## config.mk

```make
export PLATFORM = asap7
export DESIGN_NAME = sifh_hist_rmw
export DESIGN_NICKNAME = d
export VERILOG_FILES = /design/src/rtl/sifh_pkg.sv /design/src/rtl/sifh_peak_tracker.sv /design/src/rtl/sifh_hist_rmw.sv
export SDC_FILE = /design/constraint.sdc
export NUM_CORES = 1
export LEC_CHECK = 0
export BUFFER_PORTS_ARGS = -buffer_cell BUFx2_ASAP7_75t_R
export CORE_ASPECT_RATIO = 0.6
export CORE_MARGIN = 1
export CORE_UTILIZATION = 35
export CORNER = TC
export DETAILED_ROUTE_END_ITERATION = 12
export GPL_TIMING_DRIVEN = 0
export PLACE_DENSITY = 0.56
export SETUP_SLACK_MARGIN = 50.0
export SYNTH_ARGS = -nofsm -noshare
export SYNTH_HDL_FRONTEND = slang
export SYNTH_HIERARCHICAL = 1
export SYNTH_MINIMUM_KEEP_SIZE = 0
export SYNTH_SLANG_ARGS = --single-unit
```

## constraint.sdc

```tcl
# times in ps, capacitances in fF
create_clock -name i_clk -period 510 [get_ports i_clk]
set_clock_uncertainty 10 [all_clocks]
set_input_delay 102 -clock i_clk [delete_from_list [all_inputs] [get_ports i_clk]]
set_output_delay 102 -clock i_clk [all_outputs]
set_load 1 [all_outputs]
```

## src/rtl/sifh_pkg.sv

```systemverilog
// sifh_pkg: shared defaults, FSM states, pipeline stage type and saturating increment for the histogram engine
package sifh_pkg;
    localparam int DEF_NP       = 10;
    localparam int DEF_NB       = 10;
    localparam int DEF_PEAK_MAX = 8;
    localparam int DEF_PIXELS   = 4;
    localparam int DEF_PB       = (DEF_PIXELS > 1) ? $clog2(DEF_PIXELS) : 1;
    localparam int DEF_AW       = DEF_PB + DEF_NB;
    typedef enum logic [1:0] {CLEAR, RUN, DRAIN} state_t;
    typedef struct packed {
        logic                    valid;
        logic [DEF_AW-1:0]       addr;
        logic [DEF_PEAK_MAX-1:0] count;
    } stage_t;
    function automatic logic [DEF_PEAK_MAX-1:0] sat_inc(input logic [DEF_PEAK_MAX-1:0] c);
        return (&c) ? c : c + 1'b1;
    endfunction
endpackage

```

## src/rtl/sifh_peak_tracker.sv

```systemverilog
// sifh_peak_tracker: per-pixel running peak bank with a registered readout mux
module sifh_peak_tracker #(
    parameter int PB = 2,
    parameter int NB = 10,
    parameter int CW = 8
) (
    input  logic          i_clk,
    input  logic          i_res,
    input  logic          i_clr,
    input  logic          i_upd,
    input  logic [PB-1:0] i_pix,
    input  logic [NB-1:0] i_bin,
    input  logic [CW-1:0] i_count,
    input  logic [PB-1:0] i_sel,
    output logic [NB-1:0] o_peak_bin,
    output logic [CW-1:0] o_peak_count
);
    localparam int N = 1 << PB;
    logic [NB-1:0] r_bin [N];
    logic [CW-1:0] r_cnt [N];
    logic [NB-1:0] r_peak_bin;
    logic [CW-1:0] r_peak_count;
    assign o_peak_bin   = r_peak_bin;
    assign o_peak_count = r_peak_count;
    // Strictly-greater update keeps the earliest bin on ties; clear or reset zeroes the bank
    always_ff @(posedge i_clk)
        if (!i_res || i_clr)
            for (int i = 0; i < N; i++) begin
                r_bin[i] <= '0;
                r_cnt[i] <= '0;
            end
        else if (i_upd && i_count > r_cnt[i_pix]) begin
            r_bin[i_pix] <= i_bin;
            r_cnt[i_pix] <= i_count;
        end
    // Readout samples the bank as it stood before this edge
    always_ff @(posedge i_clk)
        if (!i_res) begin
            r_peak_bin   <= '0;
            r_peak_count <= '0;
        end else begin
            r_peak_bin   <= r_bin[i_sel];
            r_peak_count <= r_cnt[i_sel];
        end
endmodule

```

## src/rtl/sifh_hist_rmw.sv

```systemverilog
// sifh_hist_rmw: pipelined histogram read-modify-write engine with forwarding, saturation, clear sweep and peak tracking
module sifh_hist_rmw
    import sifh_pkg::*;
#(
    parameter int NP       = DEF_NP,
    parameter int NB       = DEF_NB,
    parameter int PEAK_MAX = DEF_PEAK_MAX,
    parameter int PIXELS   = DEF_PIXELS,
    localparam int PB      = (PIXELS > 1) ? $clog2(PIXELS) : 1
) (
    input  logic                i_clk,
    input  logic                i_res,
    input  logic                i_wrEn,
    input  logic [PB-1:0]       i_pix,
    input  logic [NP-1:0]       i_data,
    output logic                o_ready,
    input  logic                i_clear_start,
    output logic                o_clear_done,
    output logic [PB+NB-1:0]    o_raddr,
    output logic                o_readFlag,
    output logic                o_rEnable,
    input  logic [PEAK_MAX-1:0] i_counts,
    output logic [PB+NB-1:0]    o_waddr,
    output logic                o_writeFlag,
    output logic                o_wEnable,
    output logic [PEAK_MAX-1:0] o_newCounts,
    output logic                o_sat,
    input  logic [PB-1:0]       i_peak_pix,
    output logic [NB-1:0]       o_peak_bin,
    output logic [PEAK_MAX-1:0] o_peak_count
);
    localparam int AW = PB + NB;
    localparam logic [AW:0] SWEEP_END = (AW+1)'(PIXELS << NB);
    state_t              r_state;
    logic [AW:0]         r_cnt;
    logic                r_ready, r_clear_done, r_rv, r_mv, r_sat;
    logic [AW-1:0]       r_ra, r_ma;
    stage_t              r_w, r_w2;
    logic                w_ready, w_acc, w_clr_wr, w_clr;
    logic [PEAK_MAX-1:0] w_base;
    assign w_ready      = r_ready & ~i_clear_start;
    assign w_acc        = i_wrEn & w_ready;
    assign w_clr        = r_state == CLEAR;
    assign w_clr_wr     = w_clr && r_cnt != SWEEP_END;
    assign o_ready      = w_ready;
    assign o_clear_done = r_clear_done;
    assign o_raddr      = r_ra;
    assign o_readFlag   = r_rv;
    assign o_rEnable    = ~r_rv;
    assign o_waddr      = r_w.addr;
    assign o_writeFlag  = r_w.valid;
    assign o_wEnable    = r_w.valid;
    assign o_newCounts  = r_w.count;
    assign o_sat        = r_sat;
    // Control FSM: sweep the RAM to zero, run, then drain the pipeline before the next sweep
    always_ff @(posedge i_clk)
        if (!i_res) begin
            r_state      <= CLEAR;
            r_cnt        <= '0;
            r_ready      <= 1'b0;
            r_clear_done <= 1'b0;
        end else begin
            r_clear_done <= 1'b0;
            case (r_state)
                CLEAR:
                    if (r_cnt == SWEEP_END) begin
                        r_state      <= RUN;
                        r_cnt        <= '0;
                        r_ready      <= 1'b1;
                        r_clear_done <= 1'b1;
                    end else
                        r_cnt <= r_cnt + 1'b1;
                RUN:
                    if (i_clear_start) begin
                        r_state <= DRAIN;
                        r_ready <= 1'b0;
                    end
                DRAIN:
                    if (!(r_rv || r_mv || r_w.valid))
                        r_state <= CLEAR;
                default: r_state <= CLEAR;
            endcase
        end
    // Read-first RAM misses the two most recent writes, so take the newest matching one in flight
    always_comb
        w_base = (r_w.valid && r_w.addr == r_ma) ? r_w.count :
                 (r_w2.valid && r_w2.addr == r_ma) ? r_w2.count : i_counts;
    // R -> M -> W pipeline; the write stage is borrowed by the clear sweep
    always_ff @(posedge i_clk)
        if (!i_res) begin
            r_rv  <= 1'b0;
            r_ra  <= '0;
            r_mv  <= 1'b0;
            r_ma  <= '0;
            r_w   <= '0;
            r_w2  <= '0;
            r_sat <= 1'b0;
        end else begin
            r_rv  <= w_acc;
            r_ra  <= {i_pix, i_data[NP-1 -: NB]};
            r_mv  <= r_rv;
            r_ma  <= r_ra;
            r_w   <= w_clr_wr ? stage_t'{valid: 1'b1, addr: r_cnt[AW-1:0], count: '0}
                              : stage_t'{valid: r_mv, addr: r_ma, count: sat_inc(w_base)};
            r_w2  <= r_w;
            r_sat <= w_clr ? 1'b0 : r_sat | (r_mv & (&w_base));
        end
    sifh_peak_tracker #(.PB(PB), .NB(NB), .CW(PEAK_MAX)) u_peak (
        .i_clk       (i_clk),
        .i_res       (i_res),
        .i_clr       (w_clr),
        .i_upd       (r_w.valid),
        .i_pix       (r_w.addr[AW-1:NB]),
        .i_bin       (r_w.addr[NB-1:0]),
        .i_count     (r_w.count),
        .i_sel       (i_peak_pix),
        .o_peak_bin  (o_peak_bin),
        .o_peak_count(o_peak_count)
    );
endmodule

```

==> flow_summary_export.csv, run 1 <==
group,metric,value,unit
clock_network,cts-root-buf,"BUFx8_ASAP7_75t_R",
worst_setup_path,cp_cell_sequence,"INVx2 > BUFx6f > BUFx12f > OA211x2 > OR3x1 > AOI221x1 > AND4x1 > AOI211x1 > BUFx3 > OR5x1 > BUFx6f > BUFx12f > AO21x2",
clock_network,cts.reportedPaths.clkPinSlew,15,ps
sta,worst_pin_slew,97.5,ps
clock_network,clockBufferDepth,2,
cells_and_area,areaGrowthSynthToFinish,16.9,%
sta,period_minus_slack,465,ps
drt,drtPass1Iterations,4,
cells_and_area,count_of_fill_cells_added_during_filler_insertion,1802,
cells_and_area,finish.cell_count_without_fillers,1261,
worst_setup_path,cp.buffers_inverters,6,
place,port_buffers,81,
worst_setup_path,critical_path.slowest_cell,"DFFHQNx1_ASAP7_75t_R",
floorplan,core-area,362,µm²
status,outcome,"finished, final reports clean",
worst_setup_path,worstSetupPathType,"flip-flop to flip-flop",
synthesis,synthDominantAreaCellType,"DFFHQNx1_ASAP7_75t_R",
clock_network,tritoncts.num_buffers,17,
worst_setup_path,worstSetupEndpointType,"flip-flop",
worst_setup_path,slowest_stage_delay_cp,58,ps
floorplan,die_area,455,µm²
synthesis,mapped_cell_area,130,µm²
power,total_leakage_power,156,nW
synthesis,synth_top_cell_area_share,39.5,%
cells_and_area,layout-drive-gt1-share,38.9,%
synthesis,async_s_r_ff_share_synth,0,%
grt,grt_pass1_wl,5.08,mm
floorplan,std_cell_rows,54,
synthesis,post-synth-top-count-cell,"DFFHQNx1_ASAP7_75t_R",
drt,remaining_drc_errors,0,
clock_network,h-tree-depth,4,
worst_hold_path,min_path_type,"input pin to flip-flop",
synthesis,synth.cells.most_frequent,"DFFHQNx1_ASAP7_75t_R (176), INVx1_ASAP7_75t_R (149), NAND2x1_ASAP7_75t_R (81)",
power,total_power,0.000982,W
synthesis,number_of_cells_produced_by_synthesis,1018,
grt,groute.usage.overall,9.29,%
synthesis,seq_area_frac_synth,39.5,%
worst_setup_path,critPathRequiredTime,573,ps
floorplan,io_pins,83,
synthesis,synthesis.nets,1044,
place,dpl.hpwl,2.62,mm
worst_setup_path,critical_path_arrival,528,ps
power,peakVddDrop,2810,µV
cells_and_area,num_antenna_cells,0,
floorplan,starting_density_of_the_core,35.9,%
worst_setup_path,crit_path_start_kind,"flip-flop",
sta,slew_headroom,69.5,%
clock_network,cts.sink_count,176,
synthesis,synth_ff_type,"DFFHQNx1_ASAP7_75t_R",
floorplan,dieHeight,16.9,µm
sta,grt_setup_unrepaired,"yes",
synthesis,synth_top_cells_by_area,"DFFHQNx1_ASAP7_75t_R (39%), OA211x2_ASAP7_75t_R (5.7%), NAND2x1_ASAP7_75t_R (5.5%), INVx1_ASAP7_75t_R (5.0%), AND5x1_ASAP7_75t_R (4.9%)",
cells_and_area,final_nets,1166,
worst_setup_path,critical_path.max_fanout,6,
synthesis,synth.avg_cell_area,0.128,µm²
drt,viasPerCell,8.15,
synthesis,synth-warning-count,33,
drt,drt_first_iter_violations,296,
place,post-place-cells,1207,
drt,ant_nets,0,
drt,routed_wire_length_per_instance,2.87,µm
worst_setup_path,worst_path_dominant_cell_family,"buffers and inverters",
run,drv.max_cap_violation_count,0,
place,globalplace.congestion,0.588,
floorplan,die_w,26.9,µm
sta,timing.final.crit_share,91.2,%
synthesis,synth-seq-cells,176,
clock_network,tritoncts,"built",
power,power_per_cell_area,6460,mW/mm²
grt,total_global_routing_overflow,0,
sta,hold_viol,0,
sta,timing_max_transition_violations_final,0,
drt,vias,10300,
synthesis,synth.distinct_cells,46,
cells_and_area,postLayoutCoreUtil,42.0,%
sta,timing.fmax,2150,MHz
drt,totalWireLength,3.61,mm
sta,setup_viol,0,
grt,vias_in_the_first_global_route,8454,
clock_network,insertion_delay,82,ps
grt,maximum_number_of_pins_on_one_net_before_global_route_repair,19,
layout by cell type (no fill, tap or decap), types with 26 or more instances in the layout:
| master | instances |
|---|---|
| OA21x2_ASAP7_75t_R | 35 |
| BUFx2_ASAP7_75t_R | 132 |
| AND5x1_ASAP7_75t_R | 55 |
| INVx1_ASAP7_75t_R | 147 |
| NOR2x1_ASAP7_75t_R | 26 |
| DFFHQNx1_ASAP7_75t_R | 176 |
| AND3x1_ASAP7_75t_R | 53 |
| AND2x2_ASAP7_75t_R | 66 |
| OA211x2_ASAP7_75t_R | 63 |
| AO21x1_ASAP7_75t_R | 55 |
| OAI21x1_ASAP7_75t_R | 26 |
| NAND2x1_ASAP7_75t_R | 80 |
layer usage:
metal  share of wire, %  track usage, %  routed length (µm)  vias up
M4                   12            3.19                 449       88
M2                   47            26.1                1700     5604
M6                    0               0                   0        0
M5                  1.9            1.91                  68        0
M7                    0               0                   0        -
M3                   39            14.6                1400      803
M1                    -               -                   -     3780
logic make-up (layout without fill, tap and decap cells):
logic type	after synthesis	count (layout)	synth area share, %
AOI/OAI and AO/OA	231	231	21.0
xor gates and xnor gates	24	24	3.01
adders and majority gates	2	2	0.202
buffers and inverters	227	362	9.90
DFF	176	176	39.5
and+or+nand+nor	358	358	26.4
final timing paths:
kind | to | from | slack, ps | cells past startpoint
max | u_peak/r_bin[0][1] | o_waddr[11] | 45 | 13
min | o_raddr[10] | i_pix[0] | 28 | 2
min reg2reg | u_peak/r_bin[3][5] | u_peak/r_bin[3][5] | 43 | 1
max reg2reg | u_peak/r_bin[0][1] | o_waddr[11] | 45 | 13
worst register-to-register path: stages, from the launching register on:
cell,delay [ps]
DFFHQNx1_ASAP7_75t_R,58
INVx2_ASAP7_75t_R,17
BUFx6f_ASAP7_75t_R,25
BUFx12f_ASAP7_75t_R,26
OA211x2_ASAP7_75t_R,41
OR3x1_ASAP7_75t_R,33
AOI221x1_ASAP7_75t_R,32
AND4x1_ASAP7_75t_R,46
AOI211x1_ASAP7_75t_R,29
BUFx3_ASAP7_75t_R,30
OR5x1_ASAP7_75t_R,42
BUFx6f_ASAP7_75t_R,24
BUFx12f_ASAP7_75t_R,24
AO21x2_ASAP7_75t_R,24
state kept, by name, indices dropped and copies added (netlist names):
name and count:
o_clear_done 1, o_newCounts 8, o_raddr 12, o_readFlag 1
o_sat 1, o_wEnable 1, o_waddr 12, r_cnt 13
r_ma 12, r_mv 1, r_ready 1, r_state 2
r_w2 21, u_peak/o_peak_bin 10, u_peak/o_peak_count 8, u_peak/r_bin 40
u_peak/r_cnt 32
power by group:
group	internal, W	leakage, nW	total (W)	switching [W]
registers	0.000416	38.8	0.000420	0.00000407
logic	0.0000329	105	0.0000696	0.0000366
clock network	0.000288	12.1	0.000493	0.000205
total	0.000736	156	0.000982	0.000246
what timing repair did:
action,CTS,global route
gates resized for setup,10,32
cloned,0,4
endpoints found under the hold margin,0,0
setup buffers,9,9
hold buffers,0,0
setup endpoints to repair,72,64
pin swaps,4,29
stage by stage:
step / hold slack, ps / setup TNS [ps] / cell area, µm² / setup WS [ps]
after floorplan: 42.1 / 0 / 130 / 56.1
after global placement: 43.2 / -111 / 139 / -12.3
after detailed placement: 43.5 / -100 / 139 / -11.2
after CTS: 24.5 / 0 / 150 / 48.5
after global routing: 22.3 / 0 / 152 / 37.3
final: 28.3 / 0 / 152 / 44.7
final cells by class:
type                            instances  area (µm²)  share of cell area [%]
Buffer                                 76        7.17                    4.72
Tap cell                              108        3.15                    2.07
Clock inverter                         12        3.09                    2.03
Clock buffer                           20        6.39                    4.20
Inverter                              151        6.68                    4.39
Timing Repair Buffer                  103        8.30                    5.46
Multi-Input combinational cell        615        65.9                    43.3
Sequential cell                       176        51.3                    33.8
No activity file was read; power rests on OpenSTA's default activity.
==> run 2, diff against run 1 <==
--- a/config.mk
+++ b/config.mk
@@ -5,6 +5,7 @@
 export SDC_FILE = /design/constraint.sdc
 export NUM_CORES = 1
 export LEC_CHECK = 0
+export ABC_AREA = 1
 export BUFFER_PORTS_ARGS = -buffer_cell BUFx2_ASAP7_75t_R
 export CORE_ASPECT_RATIO = 0.6
 export CORE_MARGIN = 1
@@ -12,7 +13,8 @@
 export CORNER = TC
 export DETAILED_ROUTE_END_ITERATION = 12
 export GPL_TIMING_DRIVEN = 0
-export PLACE_DENSITY = 0.56
+export PLACE_DENSITY = 0.59
+export RECOVER_POWER = 100
 export SETUP_SLACK_MARGIN = 50.0
 export SYNTH_ARGS = -nofsm -noshare
 export SYNTH_HDL_FRONTEND = slang
==> run 2 against run 1 <==
Register-to-register slack better by 3 ps. Global-route usage is 1.0 points lower. Highest routed layer unchanged. Largest power group unchanged. Sequential power hardly changed. Design area is 9.5% higher. First-iteration DRC count is 48% lower. Sequential share of layout area is 2.9 points lower. Total power is 2.6% higher. Critical path type unchanged. Critical endpoint is now u_peak/r_bin[3][4]. Largest cell class unchanged. Core utilization is 0.43 points lower. Combinational power is 7.3% higher. Sequential cell count stayed put. Non-clock buffer count is 1 higher.
==> flow_summary_export.csv, run 2 <==
group,metric,value,unit
synthesis,synthesis.nets,1156,
synthesis,synth_ff_type,"DFFHQNx1_ASAP7_75t_R",
worst_setup_path,worstSetupEndpointType,"flip-flop",
floorplan,die_w,28.1,µm
clock_network,tritoncts.num_buffers,17,
clock_network,tritoncts,"built",
cells_and_area,mostFrequentLayoutCells,"DFFHQNx1_ASAP7_75t_R (176), INVx1_ASAP7_75t_R (165), OAI21x1_ASAP7_75t_R (142), BUFx2_ASAP7_75t_R (127), NAND2x1_ASAP7_75t_R (105)",
cells_and_area,largest_register_ff_count,40,
sta,setup_viol,0,
place,detailed_place.area,153,µm²
synthesis,seq_area_frac_synth,35.9,%
drt,drtPass1Iterations,4,
synthesis,synth-seq-cells,176,
worst_setup_path,regToRegEndpoint,"u_peak/r_bin[3][4]",
drt,vias,10100,
worst_hold_path,hold_end,"o_raddr[2]",
clock_network,insertion_delay,82,ps
drt,m4RoutedLength,269,µm
synthesis,async_s_r_ff_share_synth,0,%
worst_setup_path,critical_path_arrival,519,ps
power,total_leakage_power,162,nW
worst_setup_path,critPathRequiredTime,566,ps
floorplan,dieHeight,17.7,µm
synthesis,synth.avg_cell_area,0.127,µm²
drt,routed_wire_length_per_instance,2.40,µm
cells_and_area,count_of_fill_cells_added_during_filler_insertion,2027,
status,outcome,"finished, final reports clean",
synthesis,synth.distinct_cells,39,
worst_hold_path,worstHoldStart,"i_data[2]",
cells_and_area,largest_registers_ranked_by_flip_flop_count,"u_peak/r_bin: 40 flops, u_peak/r_cnt: 32 flops, r_w2: 21 flops",
drt,viasPerCell,7.07,
synthesis,synthDominantAreaCellType,"DFFHQNx1_ASAP7_75t_R",
drt,drt_first_iter_violations,154,
cells_and_area,num_antenna_cells,0,
synthesis,yosys.area_share.xor_xnor,2.54,%
clock_network,cts.reportedPaths.clkPinSlew,16,ps
drt,m3RoutedLength,1.36,mm
synthesis,synth-compound-area-share,25.0,%
sta,slew_headroom,70.5,%
synthesis,synth_top_cell_area_share,35.9,%
drt,ant_nets,0,
drt,totalWireLength,3.42,mm
sta,period_minus_slack,462,ps
place,port_buffers,80,
floorplan,std_cell_rows,57,
run,drv.max_cap_violation_count,0,
synthesis,synth.cells.most_frequent,"DFFHQNx1_ASAP7_75t_R (176), INVx1_ASAP7_75t_R (165), OAI21x1_ASAP7_75t_R (142)",
sta,fin_ws,47.7,ps
sta,hold-worst-slack,27.5,ps
synthesis,synth_top_cells_by_area,"DFFHQNx1_ASAP7_75t_R (36%), OAI21x1_ASAP7_75t_R (12%), NAND3x1_ASAP7_75t_R (7.0%), NAND2x1_ASAP7_75t_R (6.2%), NOR2x1_ASAP7_75t_R (6.2%)",
synthesis,largest_family_of_logic_cells_by_synthesized_area,"simple AND/OR/NAND/NOR gates",
cells_and_area,postLayoutCoreUtil,41.5,%
cells_and_area,areaGrowthSynthToFinish,16.3,%
worst_setup_path,ff2ff_path_depth,18,
place,globalplace.congestion,0.577,
grt,vias_in_the_first_global_route,8869,
synthesis,synth-warning-count,33,
grt,grt_pass1_wl,5.00,mm
cells_and_area,design_area,166,µm²
worst_hold_path,worstHoldPathCells,2,
synthesis,synthesized_area_fraction_occupied_by_adder_cells,0.0918,%
sta,timing_max_transition_violations_final,0,
power,peakVddDrop,2770,µV
sta,worst_pin_slew,94.3,ps
floorplan,core-area,401,µm²
cells_and_area,layout-drive-gt1-share,23.5,%
power,power_per_cell_area,6060,mW/mm²
drt,wire_length_on_m2,1.72,mm
worst_setup_path,critical_path.max_fanout,10,
place,post-place-ws,-14.6,ps
clock_network,cts.sink_count,176,
synthesis,post-synth-top-count-cell,"DFFHQNx1_ASAP7_75t_R",
worst_setup_path,setup.reg_to_reg.worst_slack,48,ps
cells_and_area,layout_commonest_cell,"DFFHQNx1_ASAP7_75t_R",
sta,grt_setup_unrepaired,"no",
worst_setup_path,reg_to_reg_start,"o_waddr[10]",
drt,remaining_drc_errors,0,
sta,timing.final.crit_share,90.6,%
synthesis,synth_simple_gate_area_share,26.9,%
worst_setup_path,crit_path_start_kind,"flip-flop",
worst_setup_path,worstSetupPathType,"flip-flop to flip-flop",
clock_network,cts-root-buf,"BUFx8_ASAP7_75t_R",
power,total_power,0.00101,W
synthesis,number_of_cells_produced_by_synthesis,1130,
clock_network,clockBufferDepth,2,
worst_hold_path,min_path_type,"input pin to flip-flop",
grt,groute.usage.overall,8.25,%
cells_and_area,final_nets,1292,
floorplan,io_pins,83,
grt,total_global_routing_overflow,0,
cells_and_area,registers.top_by_ff_count,"u_peak/r_bin",
place,dpl.hpwl,2.61,mm
sta,timing.fmax,2160,MHz
floorplan,die_area,496,µm²
synthesis,mapped_cell_area,143,µm²
clock_network,cts_hold_repair.buffers,0,
grt,maximum_number_of_pins_on_one_net_before_global_route_repair,19,
floorplan,starting_density_of_the_core,35.7,%
sta,hold_viol,0,
clock_network,h-tree-depth,4,
-- run 2: cell count changes in the layout (fill, tap and decap cells not counted), moves of 18 or more --
cell	delta
OAI21x1_ASAP7_75t_R	+116
NOR2x1_ASAP7_75t_R	+74
AOI21x1_ASAP7_75t_R	+73
OA211x2_ASAP7_75t_R	-62
NAND3x1_ASAP7_75t_R	+61
AND5x1_ASAP7_75t_R	-55
AND2x2_ASAP7_75t_R	-41
AO21x1_ASAP7_75t_R	+29
NAND2x1_ASAP7_75t_R	+25
AND3x1_ASAP7_75t_R	-24
OR5x1_ASAP7_75t_R	-21
OA21x2_ASAP7_75t_R	-19
INVx1_ASAP7_75t_R	+18
-- run 2: kinds of logic after synthesis --
family / count (synthesis)
xor gates and xnor gates: 22
adders and majority gates: 1
DFF: 176
and+or+nand+nor: 367
buffers and inverters: 237
AOI/OAI and AO/OA: 327
-- run 2: worst max-delay path, cell delays in order (launching register included) --
cell and delay [ps]:
DFFHQNx1_ASAP7_75t_R 55, INVx1_ASAP7_75t_R 21, BUFx6f_ASAP7_75t_R 27, BUFx6f_ASAP7_75t_R 27
NOR2x1_ASAP7_75t_R 21, OAI21x1_ASAP7_75t_R 22, INVx1_ASAP7_75t_R 13, OAI21x1_ASAP7_75t_R 18
NAND2x1_ASAP7_75t_R 14, NAND2x1_ASAP7_75t_R 16, NOR2x1_ASAP7_75t_R 15, AOI21x1_ASAP7_75t_R 22
NAND2x1_ASAP7_75t_R 32, BUFx2_ASAP7_75t_R 32, OAI21x1_ASAP7_75t_R 14, BUFx6f_ASAP7_75t_R 24
BUFx12f_ASAP7_75t_R 22, NAND3x1_ASAP7_75t_R 13, NAND2x1_ASAP7_75t_R 13
-- run 2: layout make-up --
class	instances	area, µm²	share of cell area (%)
sequential	176	51.3	30.9
clock inverter	11	2.22	1.33
buffer	63	6.78	4.08
inverter	174	7.89	4.74
multi-input combinational	717	77.9	46.8
clock buffer	21	6.82	4.10
tap	143	4.17	2.51
timing repair buffer	117	9.27	5.58
-- run 2: how the worst max path moves through the flow --
stage                           start            endpoint  slack (ps)  cells past startpoint
after floorplan           o_waddr[10]  u_peak/r_bin[3][1]          68                     18
after global placement    o_waddr[10]  u_peak/r_bin[3][0]         -11                     17
after detailed placement  o_waddr[10]  u_peak/r_bin[3][1]         -15                     17
after CTS                 o_waddr[11]  u_peak/r_cnt[0][7]          46                     17
after global routing      o_waddr[11]  u_peak/r_cnt[1][5]          29                     16
final                     o_waddr[10]  u_peak/r_bin[3][4]          48                     18
-- run 2: layer usage --
metal  up-vias  part of all wire, %  track usage, %
M1        3884                    -               -
M2        5576                   50            23.4
M3         523                   40            13.2
M4          69                  7.9            2.17
M5           0                  1.9            1.77
M6           0                    0               0
M7           -                    0               0
-- run 2: power by group --
group          internal [W]  switching [W]
Combinational     0.0000320      0.0000426
Clock              0.000307       0.000206
Sequential         0.000416     0.00000498
Total              0.000755       0.000253
-- run 2: what timing repair did --
| action | CTS | global route |
|---|---|---|
| endpoints found under the setup margin | 67 | 67 |
| gates resized for setup | 7 | 32 |
| pin swaps | 5 | 6 |
| setup buffers | 10 | 22 |
| cloned | 0 | 5 |
-- run 2: per-stage QoR --
step                      std cells  TNS [ps]
after floorplan                1130         0
after global placement         1353      -161
after detailed placement       1353      -315
after CTS                      1395         0
after global routing           1422         0
final                          1422         0
==> run 3, diff against run 2 <==
--- a/config.mk
+++ b/config.mk
@@ -7,13 +7,16 @@
 export LEC_CHECK = 0
 export ABC_AREA = 1
 export BUFFER_PORTS_ARGS = -buffer_cell BUFx2_ASAP7_75t_R
+export CELL_PAD_IN_SITES_DETAIL_PLACEMENT = 1
+export CELL_PAD_IN_SITES_GLOBAL_PLACEMENT = 1
 export CORE_ASPECT_RATIO = 0.6
 export CORE_MARGIN = 1
 export CORE_UTILIZATION = 35
 export CORNER = TC
 export DETAILED_ROUTE_END_ITERATION = 12
 export GPL_TIMING_DRIVEN = 0
-export PLACE_DENSITY = 0.59
+export MAX_ROUTING_LAYER = M5
+export PLACE_DENSITY = 0.69
 export RECOVER_POWER = 100
 export SETUP_SLACK_MARGIN = 50.0
 export SYNTH_ARGS = -nofsm -noshare
==> run 3 against run 2 <==
Via count rose by 1.0%. Combinational power up 0.9%. Clock-buffer cell count is 4 higher. Hold slack gained 1.4 ps. Sequential share of layout area up 0.54 points. Clock power is 6.8% lower. Non-clock buffer count is 17 lower. Setup slack got worse by 3.6 ps. Register-to-register slack got worse by 4 ps. Global-route usage grew 3.2 points. Final cell count is 1.1% lower. Sequential power hardly changed. Highest routed layer unchanged.
==> flow_summary_export.csv, run 3 (same netlist as run 2, synthesis figures left out) <==
group,metric,value,unit
status,outcome,"finished, final reports clean",
cells_and_area,largest_registers_ranked_by_flip_flop_count,"u_peak/r_bin: 40 flops, u_peak/r_cnt: 32 flops, r_w2: 21 flops",
floorplan,io_pins,83,
drt,totalWireLength,3.62,mm
worst_hold_path,hold_end,"o_raddr[2]",
grt,groute.usage.overall,11.4,%
grt,total_global_routing_overflow,0,
power,peakVddDrop,2810,µV
grt,global_route.usage.m4,2.13,%
cells_and_area,area.sequential,51.3,µm²
worst_setup_path,critical_path.slowest_cell,"DFFHQNx1_ASAP7_75t_R",
grt,gr-usage-m2,24.5,%
sta,period_minus_slack,466,ps
power,power_per_cell_area,5960,mW/mm²
clock_network,clockBufferDepth,2,
worst_setup_path,setup.reg_to_reg.worst_slack,44,ps
floorplan,core-area,401,µm²
clock_network,cts-root-buf,"BUFx8_ASAP7_75t_R",
worst_hold_path,worstHoldPathCells,2,
clock_network,h-tree-depth,4,
cells_and_area,num_antenna_cells,0,
cells_and_area,multi_input_comb_area,78.1,µm²
run,drv.max_cap_violation_count,0,
worst_setup_path,regToRegEndpoint,"u_peak/r_cnt[0][0]",
worst_setup_path,ff2ff_path_depth,17,
drt,drt_first_iter_violations,153,
clock_network,cts.reportedPaths.clkPinSlew,14,ps
cells_and_area,largest_register_ff_count,40,
sta,grt_setup_unrepaired,"yes",
place,globalplace.congestion,0.629,
sta,timing.final.crit_share,91.3,%
sta,timing.fmax,2150,MHz
worst_setup_path,critical_path.max_fanout,10,
drt,remaining_drc_errors,0,
cells_and_area,count_of_fill_cells_added_during_filler_insertion,2426,
sta,worst_pin_slew,90.2,ps
worst_setup_path,critical_path_arrival,520,ps
worst_hold_path,worstHoldStart,"i_data[2]",
place,port_buffers,80,
drt,viasPerCell,7.22,
floorplan,dieHeight,17.7,µm
floorplan,starting_density_of_the_core,35.7,%
worst_setup_path,slowest_stage_delay_cp,60,ps
worst_setup_path,worstSetupEndpointType,"flip-flop",
cells_and_area,final_nets,1277,
clock_network,cts_hold_repair.buffers,0,
place,dpl.hpwl,2.76,mm
drt,drtPass1Iterations,6,
worst_setup_path,critPathRequiredTime,564,ps
cells_and_area,mostFrequentLayoutCells,"DFFHQNx1_ASAP7_75t_R (176), INVx1_ASAP7_75t_R (166), OAI21x1_ASAP7_75t_R (142), BUFx2_ASAP7_75t_R (129), NAND2x1_ASAP7_75t_R (104)",
sta,hold-worst-slack,28.8,ps
cells_and_area,layout-drive-gt1-share,22.4,%
grt,global_route.peak_usage_layer,"M2",
sta,hold_viol,0,
worst_setup_path,crit_path_start_kind,"flip-flop",
clock_network,tritoncts.num_buffers,17,
clock_network,tritoncts,"built",
cells_and_area,registers.top_by_ff_count,"u_peak/r_bin",
grt,grt_pass1_wl,5.28,mm
drt,routed_wire_length_per_instance,2.57,µm
worst_setup_path,reg_to_reg_start,"o_waddr[11]",
floorplan,die_area,496,µm²
worst_setup_path,cp.buffers_inverters,8,
sta,setup_viol,0,
cells_and_area,areaGrowthSynthToFinish,14.3,%
grt,vias_in_the_first_global_route,9082,
drt,ant_nets,0,
worst_setup_path,cp_common_cell,"OAI21x1_ASAP7_75t_R",
worst_hold_path,min_path_type,"input pin to flip-flop",
grt,maximum_number_of_pins_on_one_net_before_global_route_repair,17,
sta,slew_headroom,71.8,%
worst_setup_path,critical_path.startpoint,"o_waddr[11]",
worst_setup_path,worstSetupPathType,"flip-flop to flip-flop",
cells_and_area,layout_commonest_cell,"DFFHQNx1_ASAP7_75t_R",
floorplan,std_cell_rows,57,
clock_network,insertion_delay,82,ps
sta,fin_ws,44.1,ps
drt,vias,10200,
grt,groute.layer.m3.usage,14.5,%
sta,timing_max_transition_violations_final,0,
floorplan,die_w,28.1,µm
power,total_leakage_power,156,nW
place,post-place-ws,-11.5,ps
worst_setup_path,worst_path_dominant_cell_family,"buffers and inverters",
worst_setup_path,cp_cell_sequence,"INVx1 > BUFx6f > INVx6 > BUFx12f > AOI21x1 > INVx1 > AOI21x1 > OAI21x1 > INVx1 > OAI21x1 > AOI21x1 > NOR2x1 > NAND2x1 > BUFx6f > OAI21x1 > BUFx2 > OAI21x1",
clock_network,cts.sink_count,176,
==> run 3: cell count changes in the layout (fill, tap and decap cells not counted), moves of 2 or more <==
cell	before	now
BUFx12f_ASAP7_75t_R	7	5
INVx6_ASAP7_75t_R	4	2
CKINVDCx10_ASAP7_75t_R	2	0
BUFx3_ASAP7_75t_R	29	15
BUFx6f_ASAP7_75t_R	15	12
BUFx2_ASAP7_75t_R	127	129
NAND2x2_ASAP7_75t_R	6	8
NOR2x1_ASAP7_75t_R	100	102
BUFx4f_ASAP7_75t_R	2	7
INVx8_ASAP7_75t_R	3	0
==> run 3: layout make-up <==
class | instances | share of cell area, %
tap | 143 | 2.55
buffer | 63 | 3.93
timing repair buffer | 100 | 4.66
clock inverter | 6 | 0.669
clock buffer | 25 | 4.24
inverter | 174 | 4.78
sequential | 176 | 31.4
multi-input combinational | 719 | 47.8
==> run 3: repair_timing <==
action / 4_1_cts / 5_1_grt
pin swaps: 6 / 4
resized for setup: 8 / 24
gates cloned: 1 / 5
setup endpoints to repair: 67 / 65
setup buffers: 10 / 6
==> run 3: power by group <==
part           switching [W]  total (W)  internal (W)  leakage, nW
clock network       0.000185   0.000478      0.000293         11.6
registers         0.00000509   0.000422      0.000416         38.8
logic              0.0000432  0.0000754     0.0000321          105
total               0.000233   0.000975      0.000741          156
==> run 3: layer usage <==
metal  vias up  wire [µm]
M6           0          0
M1        3857          -
M7           -          0
M2        5791       1830
M4          69        243
M3         439       1460
M5           0         76
==> run 3: metrics by stage <==
| step | util (%) | total power (W) | setup TNS, ps | instance area [µm²] | cells |
|---|---|---|---|---|---|
| after floorplan | - | 0.000492 | 0 | 143 | 1130 |
| after global placement | 38.2 | 0.000509 | -183 | 153 | 1353 |
| after detailed placement | 38.2 | 0.000510 | -154 | 153 | 1353 |
| after CTS | 40.5 | 0.000979 | 0 | 162 | 1395 |
| after global routing | 40.8 | 0.000995 | 0 | 163 | 1406 |
| final | 40.8 | 0.000975 | 0 | 163 | 1406 |
==> run 3: how the worst max path moves through the flow <==
stage	endpoint	slack [ps]	cells past startpoint
global route	u_peak/r_cnt[0][4]	24	17
floorplan	u_peak/r_bin[3][1]	68	18
CTS	u_peak/r_cnt[0][2]	53	17
global placement	u_peak/r_bin[3][0]	-13	17
finish	u_peak/r_cnt[0][0]	44	17
detailed placement	u_peak/r_bin[3][3]	-12	17
